## src/rtl/spi_rx_master.sv

```systemverilog
`default_nettype none
// ============================================================================
// spi_rx_master : SPI-style master receiver (cs_n/sclk_n generation, word shift-in)
// Revision 1.0
// ============================================================================
module spi_rx_master #(
  parameter int WIDTH     = 8,
  parameter int DIV       = 2,
  parameter int WORDS     = 1,
  parameter bit MSB_FIRST = 1'b1
) (
  input  logic             clk,
  input  logic             rst_a,
  input  logic             ena,
  input  logic             start,
  input  logic             from_device,
  output logic             sclk_n,
  output logic             cs_n,
  output logic             busy,
  output logic [WIDTH-1:0] data_out,
  output logic             data_valid,
  output logic             frame_done
);
  localparam int CW = (DIV > 1) ? $clog2(DIV) : 1;
  localparam int BW = (WIDTH > 1) ? $clog2(WIDTH) : 1;
  localparam int WW = (WORDS > 1) ? $clog2(WORDS) : 1;
  localparam logic [CW-1:0] CNT_LAST  = CW'(DIV - 1);
  localparam logic [BW-1:0] BIT_LAST  = BW'(WIDTH - 1);
  localparam logic [WW-1:0] WORD_LAST = WW'(WORDS - 1);

  typedef enum logic [2:0] {
    IDLE  = 3'd0,
    SETUP = 3'd1,
    LOW   = 3'd2,
    HIGH  = 3'd3,
    HOLD  = 3'd4,
    GAP   = 3'd5
  } state_t;

  state_t           state, state_d;
  logic [CW-1:0]    cnt, cnt_d;
  logic [BW-1:0]    bit_cnt, bit_cnt_d;
  logic [WW-1:0]    word_cnt, word_cnt_d;
  logic [WIDTH-2:0] partial, partial_d;
  logic [WIDTH-1:0] assembled;
  logic [WIDTH-1:0] data_out_d;
  logic             last_word, last_word_d;
  logic             sclk_n_d, cs_n_d, busy_d, data_valid_d, frame_done_d;
  logic             phase_end;

  // Only WIDTH-1 earlier bits need storing; the word is completed with the live sample.
  generate
    if (MSB_FIRST) begin : g_msb_first
      assign assembled = {partial, from_device};
      assign partial_d = (state == LOW && phase_end && ena) ? assembled[WIDTH-2:0] : partial;
    end else begin : g_lsb_first
      assign assembled = {from_device, partial};
      assign partial_d = (state == LOW && phase_end && ena) ? assembled[WIDTH-1:1] : partial;
    end
  endgenerate

  assign phase_end = (cnt == CNT_LAST);

  always_comb begin
    state_d      = state;
    cnt_d        = cnt;
    bit_cnt_d    = bit_cnt;
    word_cnt_d   = word_cnt;
    last_word_d  = last_word;
    data_out_d   = data_out;
    sclk_n_d     = sclk_n;
    cs_n_d       = cs_n;
    busy_d       = busy;
    data_valid_d = data_valid;
    frame_done_d = frame_done;
    if (ena) begin
      data_valid_d = 1'b0;
      frame_done_d = 1'b0;
      cnt_d        = phase_end ? '0 : cnt + 1'b1;
      case (state)
        IDLE: begin
          cnt_d = '0;
          if (start) begin
            state_d     = SETUP;
            cs_n_d      = 1'b0;
            busy_d      = 1'b1;
            bit_cnt_d   = '0;
            word_cnt_d  = '0;
            last_word_d = 1'b0;
          end
        end
        SETUP: if (phase_end) begin
          state_d  = LOW;
          sclk_n_d = 1'b0;
        end
        LOW: if (phase_end) begin
          state_d  = HIGH;
          sclk_n_d = 1'b1;
          if (bit_cnt == BIT_LAST) begin
            data_out_d   = assembled;
            data_valid_d = 1'b1;
            bit_cnt_d    = '0;
            last_word_d  = (word_cnt == WORD_LAST);
            word_cnt_d   = (word_cnt == WORD_LAST) ? '0 : word_cnt + 1'b1;
          end else begin
            bit_cnt_d = bit_cnt + 1'b1;
          end
        end
        HIGH: if (phase_end) begin
          if (last_word) begin
            state_d = HOLD;
          end else begin
            state_d  = LOW;
            sclk_n_d = 1'b0;
          end
        end
        HOLD: if (phase_end) begin
          state_d      = GAP;
          cs_n_d       = 1'b1;
          frame_done_d = 1'b1;
        end
        GAP: if (phase_end) begin
          state_d = IDLE;
          busy_d  = 1'b0;
        end
        default: state_d = IDLE;
      endcase
    end
  end

  always_ff @(posedge clk) begin
    if (rst_a) begin
      state      <= IDLE;
      cnt        <= '0;
      bit_cnt    <= '0;
      word_cnt   <= '0;
      last_word  <= 1'b0;
      partial    <= '0;
      data_out   <= '0;
      sclk_n     <= 1'b1;
      cs_n       <= 1'b1;
      busy       <= 1'b0;
      data_valid <= 1'b0;
      frame_done <= 1'b0;
    end else begin
      state      <= state_d;
      cnt        <= cnt_d;
      bit_cnt    <= bit_cnt_d;
      word_cnt   <= word_cnt_d;
      last_word  <= last_word_d;
      partial    <= partial_d;
      data_out   <= data_out_d;
      sclk_n     <= sclk_n_d;
      cs_n       <= cs_n_d;
      busy       <= busy_d;
      data_valid <= data_valid_d;
      frame_done <= frame_done_d;
    end
  end
endmodule
`default_nettype wire
```

## config.mk

```make
export PLATFORM = asap7
export DESIGN_NAME = spi_rx_master
export DESIGN_NICKNAME = d
export VERILOG_FILES = /design/src/rtl/spi_rx_master.sv
export SDC_FILE = /design/constraint.sdc
export NUM_CORES = 1
export LEC_CHECK = 0
export BUFFER_PORTS_ARGS = -buffer_cell BUFx2_ASAP7_75t_R
export CAP_MARGIN = 10
export CORE_UTILIZATION = 45
export CORNER = BC
export CTS_CLUSTER_SIZE = 14
export DETAILED_ROUTE_END_ITERATION = 8
export GPL_ROUTABILITY_DRIVEN = 0
export GPL_TIMING_DRIVEN = 1
export PLACE_DENSITY = 0.72
export SYNTH_ARGS = -nofsm -noshare
export SYNTH_HDL_FRONTEND = slang
export SYNTH_SLANG_ARGS = --single-unit
```

## constraint.sdc

```tcl
# times in ps, capacitances in fF
create_clock -name clk -period 250 [get_ports clk]
set_clock_uncertainty 20 [all_clocks]
set_input_delay 50 -clock clk [delete_from_list [all_inputs] [get_ports clk]]
set_output_delay 50 -clock clk [all_outputs]
set_load 5 [all_outputs]
```

# [Word-level counts from Yosys, hierarchy flattened]
# Cells that the tools add are included.
[classes] bitwise=1 mux=35 n_reduce_logical=14 addsub=3 eq_ne=14
[ops] cell="two-way mux 3 bit" count=10
[ops] cell="two-way mux 1 bit" count=18
[ops] cell="one-hot mux 3 bit (6 select lines)" count=1
[ops] cell="AND reduction 4 bit" count=4
[ops] cell="!= test 2 bit, second input constant" count=7
[ops] cell="== test 3 bit, second input constant" count=3
[ops] cell="one-hot mux 1 bit (2 select lines)" count=4
[ops] cell="AND reduction 7 bit" count=1
[ops] cell="== test 3 x 2 -> 1 bit, second input constant" count=2
[ops] cell="one-hot mux 3 bit (2 select lines)" count=1
[ops] cell="AND reduction 6 bit" count=1
[ops] cell="nonzero test 2 bit" count=3
[ops] cell="AND reduction 5 bit" count=1
[ops] cell="adder 3 x 1 -> 3 bit, second input constant" count=1
[ops] cell="== test 3 x 1 -> 1 bit, second input constant" count=1
[ops] cell="logical NOT 3 bit" count=1
[ops] cell="one-hot mux 1 bit (3 select lines)" count=1
[ops] cell="nonzero test 3 bit" count=1
[ops] cell="adder 1 bit, second input constant" count=2
[ops] cell="logical AND 1 bit" count=2
[ops] cell="!= test 2 x 1 -> 1 bit, second input constant" count=1
[ops] cell="inverter 1 bit" count=1
[word_totals] ff_bits=29 output_inout_bits=13

# [Longest topological paths before layout]
[depth] depth_word=5 depth_mapped=7 depth_no_buf=4

# [Worst setup path after synthesis]
# Ideal clock, no wire load.
[synth_timing] kind="input to register" from="input port ena" to="register partial[1]" arrival_time_ps=166.7 slack_ps=48.1 setup_ps=15.2 path_buffers=3 required_ps=214.8 stages=7 cell_sequence="BUFx4f > INVx1 > OR4x1 > BUFx3 > BUFx3 > NAND2x1 > OA211x2"
[synth_via] elab_chain_len=1
[synth_lines] element="start, declared" line_no="14" source="input logic ena,"
[synth_lines] element="logical AND 1 bit" line_no="55" source="assign partial_d = (state == LOW && phase_end && ena) ? assembled[WIDTH-2:0] : partial;"
[synth_lines] element="end signal, assigned" line_no="151" source="partial <= partial_d;"
[synth_lines] element="end, declared" line_no="44" source="logic [WIDTH-2:0] partial, partial_d;"
# Every way passes these cells.
# A chain may end at the register's enable or synchronous reset.

# [Worst setup path after layout]
[layout_timing] from="register bit_cnt[1]" to="register data_out[4]"
[layout_via] elab_chain_len=2
[layout_lines] element="start, declared" line_no="42" source="logic [BW-1:0] bit_cnt, bit_cnt_d;"
[layout_lines] element="start signal, assigned" line_no="148" source="bit_cnt <= bit_cnt_d;"
[layout_lines] element="== test 3 bit" line_no="99" source="if (bit_cnt == BIT_LAST) begin"
[layout_lines] element="AND reduction 4 bit (no line)"
[layout_lines] element="end signal, assigned" line_no="152" source="data_out <= data_out_d;"
[layout_lines] element="end, declared" line_no="20" source="output logic [WIDTH-1:0] data_out,"
# Every way passes these cells.

==> results.tsv <==
metric	value	unit
status	complete, no violations	
synth_top_flop_cell	DFFHQNx1	
timing.hold.ws	7.869	ps
drt_iter0_drc	49	
crit_slowest_cell	DFFHQNx1	
post-cts-setup-buffer-count	0	
port_buffers	17	
grt_max_degree	22	
dr_total_vias	1315	
syn_to_final_growth	11.33	%
antenna_cells	0	
avgSynthCellArea	0.1262	µm²
start_util	46.49	%
place_area	21.62	µm²
synth_cell_type_count	26	
drv_cap	0	
report.final.slew_viol_count	0	
yosysMostFrequentCell	INVx1	
globalRouteTotalUtil	5.424	%
synth_warnings	1	
fmax	4.785	GHz
setup.worst_path.class	flop to flop	
placementRows	24	
crit_family	simple AND/OR/NAND/NOR gates	
grt_overflow	0	
crit_required	261	ps
post-route-period-util	83.59	%
wl	305	µm
syn_inst	156	
cts_buffers	3	
viasPerCell	5.977	
cts.sinks	28	
drtAntennaViolNets	0	
yosys-top-cells-area	DFFHQNx1, OA211x2, NAND2x1, INVx1, NOR2x1	
drcViolationCount	0	
drt_first_pass_iters	4	
clk_latency	38	ps
wl_per_cell	1.386	µm
postCtsHoldBufs	0	
slowest_delay	48	ps
min_period	209.0	ps
timing.critical_path.buf_inv	1	
place_hpwl	234.5	µm
slew-limit-headroom	83.90	%
setup_viol	0	
synth_top_area_share	41.48	%
die_w	8.613	µm
cp-end-kind	flop	
tns	0	ps
fin_util	51.76	%
powerDensity	12630	nW/µm²
fin_area	21.91	µm²
syn-num-nets	161	
p_leak	0.01362	µW
rsz0062_at_grt	false	
ys_seq_area_share	41.48	%
async_flop_share	0	%
syn-cell-area	19.68	µm²
clockBufferDepth	2	
yosys.area.top_type	DFFHQNx1	
num_io_pins	18	
synth_common_cells	INVx1, DFFHQNx1, OA211x2, NAND2x1, NOR2x1	
hp-class	input pin to flop	
drive_above_1_share	34.30	%
grt_pass1_wl	532	µm
nets	178	
report.final.hold_viol_count	0	
h-tree-depth	1	
cts.clk_slew.worst_paths	34	ps
crit_chain	OR3x1 -> OR5x1 -> BUFx3 -> NAND2x1 -> OA211x2	
yosys_register_bits	28	
vdd_ir_drop_max	0.003120	V
die_area	74.18	µm²
core-area	42.34	µm²
grt_pass1_vias	1241	
cts_root_buffer	BUFx2	
dieHeight	8.613	µm
crit_arrival	220	ps
cts.repair.resized	0	
cp-start-kind	flop	
tightest_slew	51.51	ps
cp_max_fo	13	
cts_tree	done	
[final timing paths]
kind	depth (start not counted)	start	slack [ps]	end
setup / recovery	5	bit_cnt[1]$_SDFFE_PP0P_	41	data_out[4]$_SDFFE_PP0P_
hold / removal	2	rst_a	8	frame_done$_SDFFE_PP0P_
setup reg to reg	5	bit_cnt[1]$_SDFFE_PP0P_	41	data_out[4]$_SDFFE_PP0P_
hold reg to reg	2	frame_done$_SDFFE_PP0P_	28	frame_done$_SDFFE_PP0P_
[through the flow]
step                      setup WS [ps]  power, µW  cells
after detailed placement          28.83      212.6    216
after global placement            30.35      212.4    216
after global routing              34.02      284.3    220
after floorplan                   48.13      208.2    156
final                             41.03      276.9    220
after CTS                         41.86      278.8    220
[report_power, final]
part	switching, µW	internal (µW)
clock network	52.0	19.0
logic	18.9	13.0
registers	2.44	171
[per-layer routing]
layer | vias to the layer above | wire [µm] | global-route usage, %
M1 | 546 | - | -
M2 | 694 | 127 | 12.78
M3 | 60 | 142 | 9.705
M4 | 15 | 19 | 1.317
M5 | 0 | 16 | 2.759
M6 | 0 | 0 | 0
M7 | - | 0 | 0
[state kept, by name, summed over array words and instances (netlist names)]
register	flops
data_out	8
data_valid	1
sclk_n	1
busy	1
state	3
last_word	1
partial	7
bit_cnt	3
cs_n	1
frame_done	1
cnt	1
[cell type report]
type / count / area [µm²]
clock buffers: 3 / 0.2187
repair buffers: 23 / 1.764
multi-input cells: 88 / 9.025
well taps: 48 / 1.400
clock inverters: 1 / 0.07290
flip-flops and latches: 28 / 8.165
fillers: 218 / 20.43
inverters: 29 / 1.268
[worst register-to-register path, delay by kind of cell, from the launching register on]
| kind | cells | stage delay [ps] |
|---|---|---|
| DFF | 1 | 48 |
| and+or+nand+nor | 3 | 86 |
| buffers and inverters | 1 | 27 |
| AOI/OAI and AO/OA | 1 | 20 |
[placed cells by master, fill, tap and decap left out, drive strengths merged]
master and n:
AOI21 2, OA22 1, NAND2 16, OA21 2
DFFHQN 28, BUF 26, AO22 3, OA211 20
AND3 3, AOI211 1, AO21 6, INV 30
OR3 5, XNOR2 1, OR4 3, OR5 1
NOR2 11, OAI21 4, OR2 5, AND5 2
AND2 2
[kinds of logic after synthesis]
kind of cell / after synthesis / synth area share [%]
buffers and inverters: 40 / 12.67
XOR/XNOR: 1 / 0.8148
AO/OA/AOI/OAI: 39 / 22.74
flip-flops: 28 / 41.48
AND/OR/NAND/NOR: 48 / 22.30
No activity file was read; power rests on OpenSTA's default activity.
